===== src/rtl/port_sched_pkg.sv =====
// Shared types and constants for the port load scheduler.
// Port ids double as the arbiter's last-grant encoding.
package port_sched_pkg;

    localparam int TT_W_DEFAULT = 13;

    typedef enum logic [1:0] {
        IDLE,
        START,
        WAIT
    } sched_state_e;

    localparam logic PORT_ACT = 1'b0;
    localparam logic PORT_WGT = 1'b1;

endpackage


===== src/rtl/port_rr_arb2.sv =====
// Two-way round-robin arbiter; grant is one-hot, bit 0 = act, bit 1 = wgt.
// The caller owns the last-grant register.
module port_rr_arb2
    import port_sched_pkg::*;
(
    input  logic [1:0] elig_i,
    input  logic       last_grant_i,
    output logic [1:0] grant_o
);

    always_comb begin
        grant_o = 2'b00;
        unique case (1'b1)
            (elig_i == 2'b11): begin
                grant_o = (last_grant_i == PORT_WGT) ? 2'b01 : 2'b10;
            end
            default: begin
                grant_o = elig_i;
            end
        endcase
    end

endmodule


===== src/rtl/port_sched.sv =====
// Serializes activation/weight loads onto the shared port bus and
// tracks ping/pong buffer occupancy per port.
module port_sched
    import port_sched_pkg::*;
#(
    parameter int TT_W        = TT_W_DEFAULT,
    parameter int TO_W        = 14,
    parameter int TIMEOUT_CYC = 16383
) (
    input  logic            clk,
    input  logic            rst,
    input  logic            act_req,
    input  logic [TT_W-1:0] act_tran_time,
    output logic            act_ack,
    input  logic            wgt_req,
    input  logic [TT_W-1:0] wgt_tran_time,
    output logic            wgt_ack,
    input  logic            act_release,
    input  logic            wgt_release,
    output logic            act_port_start,
    output logic            weight_port_start,
    output logic [TT_W-1:0] tran_time,
    input  logic            act_port_done,
    input  logic            weight_port_done,
    output logic [1:0]      act_filled,
    output logic [1:0]      wgt_filled,
    output logic            busy,
    output logic            err_timeout,
    output logic            err_release,
    input  logic            err_clr
);

    localparam logic [TO_W-1:0] CNT_LAST = TO_W'(TIMEOUT_CYC - 1);

    sched_state_e    state_q, state_d;
    logic            port_q, port_d;
    logic [TT_W-1:0] tt_q, tt_d;
    logic [TO_W-1:0] cnt_q, cnt_d;
    logic            last_q, last_d;
    logic [1:0]      act_filled_q, act_filled_d;
    logic [1:0]      wgt_filled_q, wgt_filled_d;
    logic            act_ack_q, act_ack_d;
    logic            wgt_ack_q, wgt_ack_d;
    logic            act_start_q, act_start_d;
    logic            wgt_start_q, wgt_start_d;
    logic            busy_q, busy_d;
    logic            err_to_q, err_to_d;
    logic            err_rel_q, err_rel_d;

    logic [1:0] elig;
    logic [1:0] grant;
    logic       done_sel;
    logic       done_ok;
    logic       timeout;
    logic       act_inc, wgt_inc;
    logic       act_dec, wgt_dec;
    logic       rel_err;

    assign elig[0] = act_req & (act_filled_q < 2'd2);
    assign elig[1] = wgt_req & (wgt_filled_q < 2'd2);

    port_rr_arb2 u_arb (
        .elig_i       (elig),
        .last_grant_i (last_q),
        .grant_o      (grant)
    );

    // Only the granted port's done counts; the other is ignored.
    assign done_sel = (port_q == PORT_WGT) ? weight_port_done
                                           : act_port_done;
    assign done_ok  = (state_q == WAIT) & done_sel;
    assign timeout  = (state_q == WAIT) & ~done_sel & (cnt_q == CNT_LAST);

    always_ff @(posedge clk) begin
        if (rst) begin
            state_q <= IDLE;
        end else begin
            state_q <= state_d;
        end
    end

    always_comb begin
        state_d = state_q;
        unique case (state_q)
            IDLE: begin
                if (|grant) state_d = START;
            end
            START: begin
                state_d = (tt_q != '0) ? WAIT : IDLE;
            end
            WAIT: begin
                if (done_ok || timeout) state_d = IDLE;
            end
            default: begin
                state_d = IDLE;
            end
        endcase
    end

    always_comb begin
        port_d      = port_q;
        tt_d        = tt_q;
        last_d      = last_q;
        act_ack_d   = 1'b0;
        wgt_ack_d   = 1'b0;
        act_start_d = 1'b0;
        wgt_start_d = 1'b0;
        cnt_d       = '0;

        if (state_q == IDLE && |grant) begin
            port_d      = grant[1];
            tt_d        = grant[1] ? wgt_tran_time : act_tran_time;
            act_ack_d   = grant[0];
            wgt_ack_d   = grant[1];
            act_start_d = grant[0] & (act_tran_time != '0);
            wgt_start_d = grant[1] & (wgt_tran_time != '0);
        end
        if (state_q == WAIT) cnt_d = cnt_q + 1'b1;
        if (done_ok) last_d = port_q;

        act_inc = done_ok & (port_q == PORT_ACT);
        wgt_inc = done_ok & (port_q == PORT_WGT);
        act_dec = act_release & (act_filled_q != 2'd0);
        wgt_dec = wgt_release & (wgt_filled_q != 2'd0);
        rel_err = (act_release & (act_filled_q == 2'd0))
                | (wgt_release & (wgt_filled_q == 2'd0));

        act_filled_d = act_filled_q;
        if (act_inc && !act_dec) act_filled_d = act_filled_q + 2'd1;
        if (!act_inc && act_dec) act_filled_d = act_filled_q - 2'd1;
        wgt_filled_d = wgt_filled_q;
        if (wgt_inc && !wgt_dec) wgt_filled_d = wgt_filled_q + 2'd1;
        if (!wgt_inc && wgt_dec) wgt_filled_d = wgt_filled_q - 2'd1;

        // A fresh error outranks a same-cycle clear.
        err_to_d  = timeout | (err_to_q & ~err_clr);
        err_rel_d = rel_err | (err_rel_q & ~err_clr);
        busy_d    = (state_d != IDLE);
    end

    always_ff @(posedge clk) begin
        if (rst) begin
            port_q       <= PORT_ACT;
            tt_q         <= '0;
            cnt_q        <= '0;
            last_q       <= PORT_WGT;
            act_filled_q <= 2'd0;
            wgt_filled_q <= 2'd0;
            act_ack_q    <= 1'b0;
            wgt_ack_q    <= 1'b0;
            act_start_q  <= 1'b0;
            wgt_start_q  <= 1'b0;
            busy_q       <= 1'b0;
            err_to_q     <= 1'b0;
            err_rel_q    <= 1'b0;
        end else begin
            port_q       <= port_d;
            tt_q         <= tt_d;
            cnt_q        <= cnt_d;
            last_q       <= last_d;
            act_filled_q <= act_filled_d;
            wgt_filled_q <= wgt_filled_d;
            act_ack_q    <= act_ack_d;
            wgt_ack_q    <= wgt_ack_d;
            act_start_q  <= act_start_d;
            wgt_start_q  <= wgt_start_d;
            busy_q       <= busy_d;
            err_to_q     <= err_to_d;
            err_rel_q    <= err_rel_d;
        end
    end

    assign act_ack           = act_ack_q;
    assign wgt_ack           = wgt_ack_q;
    assign act_port_start    = act_start_q;
    assign weight_port_start = wgt_start_q;
    assign tran_time         = tt_q;
    assign act_filled        = act_filled_q;
    assign wgt_filled        = wgt_filled_q;
    assign busy              = busy_q;
    assign err_timeout       = err_to_q;
    assign err_release       = err_rel_q;

endmodule


===== config.mk =====
export PLATFORM = ihp-sg13g2
export DESIGN_NAME = port_sched
export DESIGN_NICKNAME = d
export VERILOG_FILES = /design/src/rtl/port_sched_pkg.sv /design/src/rtl/port_rr_arb2.sv /design/src/rtl/port_sched.sv
export SDC_FILE = /design/constraint.sdc
export NUM_CORES = 1
export LEC_CHECK = 0
export BUFFER_PORTS_ARGS = -buffer_cell sg13g2_buf_2
export CORE_MARGIN = 20
export CORE_UTILIZATION = 50
export CTS_CLUSTER_DIAMETER = 50
export DETAILED_ROUTE_END_ITERATION = 10
export PLACE_DENSITY_LB_ADDON = 0.08
export SLEW_MARGIN = 10
export SYNTH_ARGS = -nofsm -noshare
export SYNTH_HDL_FRONTEND = slang
export SYNTH_HIERARCHICAL = 1
export SYNTH_SLANG_ARGS = --single-unit
export TNS_END_PERCENT = 10

===== constraint.sdc =====
create_clock -name clk -period 1.3 [get_ports clk]
set_input_delay 0.13 -clock clk [delete_from_list [all_inputs] [get_ports clk]]
set_output_delay 0.13 -clock clk [all_outputs]
set_load 0.05 [all_outputs]

==> run_results.csv, run 1 <==
group,metric,value,unit
sta,slew_headroom,89.6,%
drt,avgViaCountPerCell,5.05,
drt,num_vias,1753,
yosys,syn_inst,229,
grt,grt_pass1_wl,10800,µm
setup_path,path_max_fanout,8,
sta,skew,0.00424,ns
drt,first_pass_iters,4,
floorplanning,initial_core_util,53.4,%
setup_path,start_kind,"register",
yosys,synthTopCellsByArea,"dfrbpq_1 (53%), mux2_1 (6.5%), nor2_1 (5.0%)",
floorplanning,taps,0,
grt,grt_antenna_before_repair,0,
sta,finalSetupViolCount,0,
setup_path,cp_slowest_cell,"dfrbpq_1",
drt,drc,0,
drt,routed_wl,7230,µm
cts,cts_buffers,9,
layout,seq_area,2060,µm²
sta,rsz0062_at_grt,"false",
drt,drtIter0Drc,70,
setup_path,worstPathCellList,"nor2b_1 -> inv_1 -> a21oi_1 -> buf_2 -> buf_2 -> mux2_1 -> nand2_1 -> o21ai_1",
grt,grt_max_degree,9,
setup_path,critPathMaxStageDelay,0.19,ns
floorplanning,dieWidth,128,µm
grt,grt_pass1_vias,1802,
setup_path,worstReg2RegEnd,"tran_time[6]",
setup_path,startpoint,"wgt_filled[1]",
cts,worstSkewPairLatency,0.22,ns
setup_path,reg2reg_slack,0.17,ns
layout,layout.nets,378,
yosys,synth_top_area_share,52.8,%
cts,holdBufCountCts,0,
floorplanning,pin_count,59,
cts,cts_resized,0,
layout,diodes,0,
grt,grt_overflow,0,
cts,clock-sinks,42,
cts,path_clk_slew,0.05,ns
pwr,irDropWorstVdd,5.53,mV
cts,postCtsSetupRepairBufs,0,
pwr,powerDensity,568,nW/µm²
sta,drv_fanout,0,
setup_path,rr_startpoint,"wgt_filled[1]",
yosys,ys_warn_count,4,
layout,num-fill-cells,392,
cts,cts_tree,"built",
setup_path,cp-endpoint,"tran_time[6]",
floorplanning,fp.dieArea,16500,µm²
drt,wire_per_inst,20.8,µm
setup_path,worstPathArrival,1.24,ns
yosys,synth.distinct_cells,29,
layout,drive_gt1_share,21.0,%
sta,finalCritPeriodShare,87.2,%
setup_path,ff2ff_path_depth,8,
drt,postRouteAntennaNets,0,
layout,final_util,67.1,%
sta,worstMarginPinSlew,0.261,ns
grt,grtUsageTotal,6.09,%
layout,multi_input_area,1640,µm²
layout,area_delta_synth_final,25.6,%
yosys,yosys.area.top_type,"dfrbpq_1",
job,max_cap_violations,0,
setup_path,crit_top_cell,"buf_2",
setup_path,critPathCaptureType,"register",
cts,cts_root_buf,"buf_4",
sta,totalNegativeSetupSlack,0,ns
sta,hold_viol_final,0,
placed_design,gp_congestion,0.526,
yosys,syn_area,3900,µm²
cts,cts_max_level,3,
yosys,ys_seq_area_share,52.8,%
cts,cts_buffer_depth,2,
setup_path,path_class,"reg -> reg",
sta,period_minus_slack,1.13,ns
floorplanning,num_rows,22,
setup_path,crit_required,1.41,ns
sta,fmax,0.882,GHz
placed_design,port_buffers,58,
floorplanning,coreArea,7300,µm²
status,status,"finished, final reports clean",
sta,drv_slew,0,
yosys,synth-seq-cells,42,
yosys,avgSynthCellArea,17.0,µm²
placed_design,hpwl,5870,µm
pwr,power_leakage,0.168,µW
floorplanning,die_h,128,µm
yosys,synthFlopType,"dfrbpq_1",
worst_hold_path,min_path_type,"in -> reg",
[per-stage QoR]
stage                     power (µW)  cell area, µm²  worst slack [ns]  cells  hold slack, ns
after floorplan                 2120            4200            0.0143    270           0.283
after global placement          2240            4730             0.116    332           0.302
after detailed placement        2240            4730             0.112    332           0.301
after CTS                       2800            4900             0.145    347          0.0721
after global routing            2890            4900           0.00874    347          0.0777
final                           2780            4900             0.166    347          0.0790
[worst min-delay path by stage]
stage	slack, ns	end	cells after the start	start
after floorplan	0.28	act_filled[1]	3	act_release
after global placement	0.30	tran_time[1]	2	tran_time[1]
after detailed placement	0.30	tran_time[7]	2	tran_time[7]
after CTS	0.07	err_timeout	2	rst
after global routing	0.08	err_timeout	2	rst
final	0.08	err_timeout	2	rst
[where the power goes]
part	internal (µW)	total (µW)	switching, µW
Clock	268	568	299
Combinational	131	357	227
Sequential	1830	1860	30.7
[cell families (layout without fill, tap and decap cells)]
logic type      after synthesis  after routing  share of synthesized area, %
xor+xnor                     15             15                          5.58
other cells                   1             42                         0.186
flops                        42             42                          52.8
mux                          14             14                          6.51
compound gates               24             24                          5.96
simple gates                105            105                          24.1
buf+inv                      28            105                          4.93
[cell usage in the layout, fill, tap and decap left out, types with 4 or more instances in the layout]
cell type	Yosys	final
nor4_1	12	12
a21oi_1	4	4
buf_4	0	9
nor3_1	10	10
nand2b_1	6	6
and2_1	6	6
nand4_1	7	7
nand2_1	20	20
xor2_1	5	5
buf_1	4	9
o21ai_1	16	16
xnor2_1	10	10
mux2_1	14	14
nand3_1	4	4
dfrbpq_1	42	42
inv_1	19	25
nor2_1	27	27
tiehi	1	42
buf_2	4	62
[per-layer routing]
layer	up-vias	wire length (µm)	track usage, %
Metal4	0	48	0
Metal2	743	4320	16.3
Metal1	997	-	-
Metal5	-	0	0
Metal3	13	2860	8.98
[synthesized netlist by cell type, types with 3 or more instances]
cell	number
or2_1	3
xor2_1	5
mux2_1	14
inv_1	19
xnor2_1	10
nor2b_1	3
nor2_1	27
nand2_1	20
o21ai_1	16
a21oi_1	4
and2_1	6
nor3_1	10
nand4_1	7
dfrbpq_1	42
buf_2	4
nand2b_1	6
nand3_1	4
nor4_1	12
buf_1	4
[sequential cells by signal (all words and copies together), names as in the netlist, 2 cells and up]
signal and cells:
tran_time 13, wgt_filled 2, cnt_q 14, act_filled 2, state_q 2
[final cells by class]
class / instances / area share, %
Sequential cell: 42 / 42.0
Multi-Input combinational cell: 158 / 33.5
Timing Repair Buffer: 71 / 12.8
Tie cell: 42 / 6.22
Clock buffer: 9 / 2.67
Inverter: 19 / 2.11
Clock inverter: 6 / 0.667
[worst max-delay path, delay by kind of cell (launching register included)]
| family | cells | cell delay [ns] |
|---|---|---|
| AOI/OAI and AO/OA | 2 | 0.14 |
| buffers and inverters | 3 | 0.36 |
| DFF | 1 | 0.19 |
| muxes | 1 | 0.19 |
| and+or+nand+nor | 2 | 0.12 |
(Power assumes the default switching activity.)
==> run 2: changes to the inputs <==
--- a/config.mk
+++ b/config.mk
@@ -6,7 +6,6 @@
 export NUM_CORES = 1
 export LEC_CHECK = 0
 export BUFFER_PORTS_ARGS = -buffer_cell sg13g2_buf_2
-export CORE_MARGIN = 20
 export CORE_UTILIZATION = 50
 export CTS_CLUSTER_DIAMETER = 50
 export DETAILED_ROUTE_END_ITERATION = 10
==> run_results.csv, run 2 (synthesis results as in run 1) <==
group,metric,value,unit
sta,hold_slack,0.0821,ns
grt,grt_overflow,0,
setup_path,startpoint,"wgt_filled[1]",
sta,finalSetupViolCount,0,
placed_design,place_inst,330,
drt,drc,0,
job,max_cap_violations,0,
layout,area_delta_synth_final,25.5,%
layout,fin_area,4900,µm²
cts,worstSkewPairLatency,0.23,ns
setup_path,worstPathArrival,1.27,ns
layout,top_register,"cnt_q",
layout,largest_register_ffs,14,
layout,final_common_cell,"buf_2",
grt,grt_pass1_wl,11500,µm
drt,routed_wl,7070,µm
setup_path,path_class,"reg -> reg",
grt,grt_max_degree,9,
sta,drv_slew,0,
setup_path,cp-endpoint,"tran_time[1]",
status,status,"finished, final reports clean",
sta,hold_viol_final,0,
sta,period_minus_slack,1.16,ns
pwr,switchingPower,555,µW
worst_hold_path,min_path_type,"in -> reg",
setup_path,crit_required,1.41,ns
placed_design,gp_congestion,0.536,
sta,fmax,0.861,GHz
pwr,p_comb_share,12.8,%
sta,skew,0.00566,ns
pwr,power_leakage,0.171,µW
setup_path,reg2reg_slack,0.14,ns
drt,drtIter0Drc,61,
pwr,p_int,2230,µW
cts,holdBufCountCts,0,
setup_path,rr_startpoint,"wgt_filled[1]",
pwr,finalPower,2790,µW
drt,avgViaCountPerCell,5.20,
cts,cts_buffers,9,
setup_path,ff2ff_path_depth,8,
drt,postRouteAntennaNets,0,
floorplanning,coreArea,7300,µm²
drt,first_pass_iters,4,
cts,path_clk_slew,0.05,ns
layout,drive_gt1_share,22.0,%
placed_design,hpwl,5750,µm
grt,grtUsageTotal,6.73,%
cts,postCtsSetupRepairBufs,0,
sta,rsz0062_at_grt,"false",
cts,cts_resized,0,
sta,finalCritPeriodShare,89.3,%
floorplanning,die_h,123,µm
setup_path,critPathCaptureType,"register",
pwr,seq_power_share,66.8,%
cts,cts_root_buf,"buf_4",
cts,cts_max_level,3,
placed_design,dpl_cell_area,4720,µm²
pwr,p_sw_share,19.9,%
pwr,irDropWorstVdd,6.59,mV
layout,num-fill-cells,373,
sta,worstMarginPinSlew,0.332,ns
layout,diodes,0,
sta,drv_fanout,0,
grt,grt_antenna_before_repair,0,
floorplanning,pin_count,59,
sta,slew_headroom,86.8,%
floorplanning,taps,0,
cts,cts_buffer_depth,2,
cts,cts_tree,"built",
placed_design,port_buffers,58,
drt,num_vias,1794,
floorplanning,initial_core_util,53.4,%
setup_path,path_max_fanout,8,
drt,wire_per_inst,20.5,µm
setup_path,start_kind,"register",
pwr,powerDensity,569,nW/µm²
floorplanning,dieWidth,123,µm
pwr,clkPwrFrac,20.4,%
grt,grt_pass1_vias,1857,
floorplanning,fp.dieArea,15200,µm²
sta,totalNegativeSetupSlack,0,ns
layout,mostFrequentLayoutCells,"buf_2 (64), dfrbpq_1 (42), tiehi (42), nor2_1 (27), inv_1 (25)",
cts,clock-sinks,42,
floorplanning,num_rows,22,
layout,layout.nets,376,
layout,stdcell_count,345,
setup_path,worstReg2RegEnd,"tran_time[1]",
run 2: changes by cell type in the layout (fill, tap and decap cells not counted):
cell,change
buf_1,-5
buf_2,+2
buf_4,+1
run 2: per-stage QoR:
stage / utilization (%) / worst slack [ns]
6_report: 67.0 / 0.139
5_1_grt: 67.0 / 0.00520
4_1_cts: 66.8 / 0.107
3_5_place_dp: 64.6 / 0.123
3_3_place_gp: 64.6 / 0.155
2_1_floorplan: - / 0.0143
run 2: layout make-up:
| cell class | count | area (µm²) | area share, % |
|---|---|---|---|
| Sequential cell | 42 | 2060 | 42.0 |
| Clock inverter | 6 | 32.7 | 0.667 |
| Inverter | 19 | 103 | 2.11 |
| Timing Repair Buffer | 69 | 624 | 12.8 |
| Multi-Input combinational cell | 158 | 1640 | 33.5 |
| Clock buffer | 9 | 131 | 2.67 |
| Tie cell | 42 | 305 | 6.23 |
run 2: power groups by stage:
stage	Clock (µW)	Combinational (µW)	Sequential [µW]
2_1_floorplan	0	144	1970
3_3_place_gp	0	351	1880
3_5_place_dp	0	352	1890
4_1_cts	593	353	1860
5_1_grt	643	390	1870
6_report	568	356	1860
run 2: worst min path at each step:
| stage | cells after the start | slack, ns | end | from |
|---|---|---|---|---|
| global route | 2 | 0.08 | err_timeout | rst |
| finish | 2 | 0.08 | err_timeout | rst |
| detailed placement | 2 | 0.30 | tran_time[8] | tran_time[8] |
| global placement | 2 | 0.30 | tran_time[8] | tran_time[8] |
| CTS | 2 | 0.07 | err_timeout | rst |
| floorplan | 3 | 0.28 | act_filled[1] | act_release |
run 2: worst max-delay path, stage by stage, from the launching register on:
cell and delay [ns]:
dfrbpq_1 0.23, nor2b_1 0.10, inv_1 0.05, a21oi_1 0.10, buf_2 0.16, buf_4 0.15, mux2_1 0.17, nand2_1 0.04
o21ai_1 0.04
run 2: layer usage:
layer   routed length [µm]  vias to the layer above  global-route usage (%)
Metal5                   0                        -                       0
Metal4                 149                        0                       0
Metal3                3050                       29                    10.3
Metal2                3870                      770                    17.5
Metal1                   -                      995                       -
==> run 3: changes to the inputs <==
--- a/config.mk
+++ b/config.mk
@@ -5,6 +5,7 @@
 export SDC_FILE = /design/constraint.sdc
 export NUM_CORES = 1
 export LEC_CHECK = 0
+export ABC_AREA = 1
 export BUFFER_PORTS_ARGS = -buffer_cell sg13g2_buf_2
 export CORE_UTILIZATION = 50
 export CTS_CLUSTER_DIAMETER = 50
==> run_results.csv, run 3 <==
group,metric,value,unit
setup_path,crit_buf_inv,2,
layout,num-fill-cells,444,
setup_path,cp_slowest_cell,"dfrbpq_1",
floorplanning,dieWidth,125,µm
floorplanning,pin_count,59,
grt,grt_pass1_wl,11600,µm
setup_path,crit_required,1.39,ns
layout,mostFrequentLayoutCells,"buf_2 (59), nand2_1 (50), dfrbpq_1 (42), tiehi (42), inv_1 (41)",
setup_path,cpLargestDelayFamily,"simple AND/OR/NAND/NOR gates",
grt,gr-max-usage-layer,"Metal2",
drt,drtIter0Drc,70,
worst_hold_path,min_to,"act_filled[1]",
floorplanning,coreArea,7760,µm²
sta,hold_slack,0.0950,ns
worst_hold_path,hp-start,"rst",
yosys,syn_inst,276,
worst_hold_path,min_path_type,"in -> reg",
pwr,power_leakage,0.185,µW
floorplanning,num_rows,23,
setup_path,start_kind,"register",
floorplanning,initial_core_util,51.8,%
grt,grt_antenna_before_repair,0,
drt,routed_wl,7400,µm
yosys,synthMostInstantiatedCell,"nand2_1",
setup_path,path_max_fanout,8,
layout,layout.nets,428,
drt,postRouteAntennaNets,0,
yosys,ys_warn_count,4,
grt,grt.metal3_usage,10.3,%
placed_design,gp_congestion,0.494,
cts,holdBufCountCts,0,
setup_path,critPathMaxStageDelay,0.19,ns
floorplanning,taps,0,
sta,period_minus_slack,1.13,ns
grt,grtUsageTotal,6.79,%
yosys,avgSynthCellArea,14.6,µm²
setup_path,reg2reg_slack,0.17,ns
status,status,"finished, final reports clean",
grt,grtUsagemetal2,17.8,%
floorplanning,fp.dieArea,15500,µm²
cts,path_clk_slew,0.05,ns
yosys,syn_area,4020,µm²
setup_path,path_class,"reg -> reg",
yosys,synthFlopType,"dfrbpq_1",
cts,clock-sinks,42,
cts,cts_buffers,9,
setup_path,worstReg2RegEnd,"tran_time[3]",
layout,top_register,"cnt_q",
cts,worstSkewPairLatency,0.22,ns
sta,finalCritPeriodShare,87.3,%
placed_design,port_buffers,58,
pwr,irDropWorstVdd,4.01,mV
sta,fmax,0.882,GHz
sta,rsz0062_at_grt,"false",
grt,grt_pass1_vias,1927,
sta,finalSetupViolCount,0,
yosys,synth-seq-cells,42,
sta,slew_headroom,91.0,%
drt,first_pass_iters,4,
sta,worstMarginPinSlew,0.226,ns
job,max_cap_violations,0,
layout,largest_register_ffs,14,
layout,area_delta_synth_final,25.4,%
placed_design,hpwl,6230,µm
layout,diodes,0,
sta,totalNegativeSetupSlack,0,ns
yosys,yosys.area.top_type,"dfrbpq_1",
cts,cts_root_buf,"buf_4",
layout,drive_gt1_share,21.4,%
drt,avgViaCountPerCell,4.91,
cts,cts_max_level,3,
yosys,synth.distinct_cells,31,
yosys,synth_top_area_share,51.2,%
pwr,powerDensity,619,nW/µm²
setup_path,worstPathCellList,"nor2b_2 -> nand2_2 -> nand2_2 -> nor2_2 -> nor3_2 -> inv_2 -> nor2_2 -> buf_4 -> nand2b_1 -> o21ai_1",
setup_path,rr_startpoint,"act_filled[1]",
worst_hold_path,hold_path_depth,2,
setup_path,ff2ff_path_depth,10,
floorplanning,die_h,125,µm
yosys,ys_seq_area_share,51.2,%
sta,hold_viol_final,0,
drt,drc,0,
yosys,synthTopCellsByArea,"dfrbpq_1 (51%), nand2_1 (9.0%), nor2_1 (6.1%)",
drt,num_vias,1948,
layout,final_common_cell,"buf_2",
cts,cts_buffer_depth,2,
yosys,synthTopCellsByCount,"nand2_1 (50), dfrbpq_1 (42), inv_1 (35), nor2_1 (34), o21ai_1 (22)",
grt,metal4_usage,0,%
cts,cts_tree,"built",
setup_path,critPathCaptureType,"register",
sta,drv_slew,0,
sta,drv_fanout,0,
grt,grt_max_degree,9,
grt,grt_overflow,0,
setup_path,worstPathArrival,1.23,ns
sta,skew,0.00380,ns
drt,wire_per_inst,18.6,µm
-- run 3: cell types whose count changed in the layout (fill, tap and decap cells not counted), moves of 7 or more --
cell | previous run | this run
inv_1 | 25 | 41
mux2_1 | 14 | 1
nor2b_1 | 3 | 10
nor2_1 | 27 | 34
nor4_1 | 12 | 3
nand2_1 | 20 | 50
a21oi_1 | 4 | 17
nand3_1 | 4 | 12
-- run 3: metrics by stage --
step	utilization, %	total power [µW]	setup slack, ns	std cells	area [µm²]
6_report	64.9	3120	0.166	397	5040
5_1_grt	64.9	3260	0.0350	397	5040
4_1_cts	64.7	3140	0.0788	397	5030
3_5_place_dp	62.6	2580	0.0600	382	4860
3_3_place_gp	62.6	2570	0.154	382	4860
2_1_floorplan	-	2390	0.00308	317	4320
-- run 3: report_power, final --
part	internal (µW)	switching [µW]
Clock	268	288
Sequential	1900	57.4
Combinational	201	406
-- run 3: cells by family after synthesis --
kind of cell,Yosys count,synth area share [%]
buffers and inverters,43,7.13
other,1,0.181
and+or+nand+nor,141,29.1
AOI/OAI and AO/OA,42,9.80
xor gates and xnor gates,6,2.17
DFF,42,51.2
muxes,1,0.451
-- run 3: worst reg2reg max path, delay by kind of cell (launching register included) --
family / cells / stage delay (ns)
flip-flops: 1 / 0.19
AND/OR/NAND/NOR: 7 / 0.55
AO/OA/AOI/OAI: 1 / 0.05
buffers and inverters: 2 / 0.22
-- run 3: per-layer routing --
layer | part of all wire (%) | routed length, µm
Metal2 | 55 | 4060
Metal3 | 43 | 3150
Metal4 | 2.5 | 188
Metal5 | 0 | 0
-- run 3: timing repair --
action / 4_1_cts / 5_1_grt
setup buffers: 0 / 0
resized for setup: 0 / 3
setup endpoints to repair: 0 / 8
-- run 3: worst max-delay path by stage --
| stage | from | to | slack [ns] | depth (start not counted) |
|---|---|---|---|---|
| floorplan | act_filled[1] | tran_time[3] | 0.003 | 10 |
| global placement | act_req | tran_time[3] | 0.15 | 11 |
| detailed placement | act_req | tran_time[3] | 0.06 | 11 |
| CTS | act_filled[1] | tran_time[9] | 0.08 | 10 |
| global route | wgt_filled[1] | tran_time[9] | 0.04 | 10 |
| finish | act_filled[1] | tran_time[3] | 0.17 | 10 |
-- run 3: cell type report --
type                            count  area [µm²]  share of cell area [%]
Clock inverter                      6        32.7                   0.648
Clock buffer                        9         131                    2.59
Timing Repair Buffer               70         622                    12.4
Multi-Input combinational cell    190        1670                    33.2
Inverter                           38         216                    4.29
Tie cell                           42         305                    6.05
Sequential cell                    42        2060                    40.8
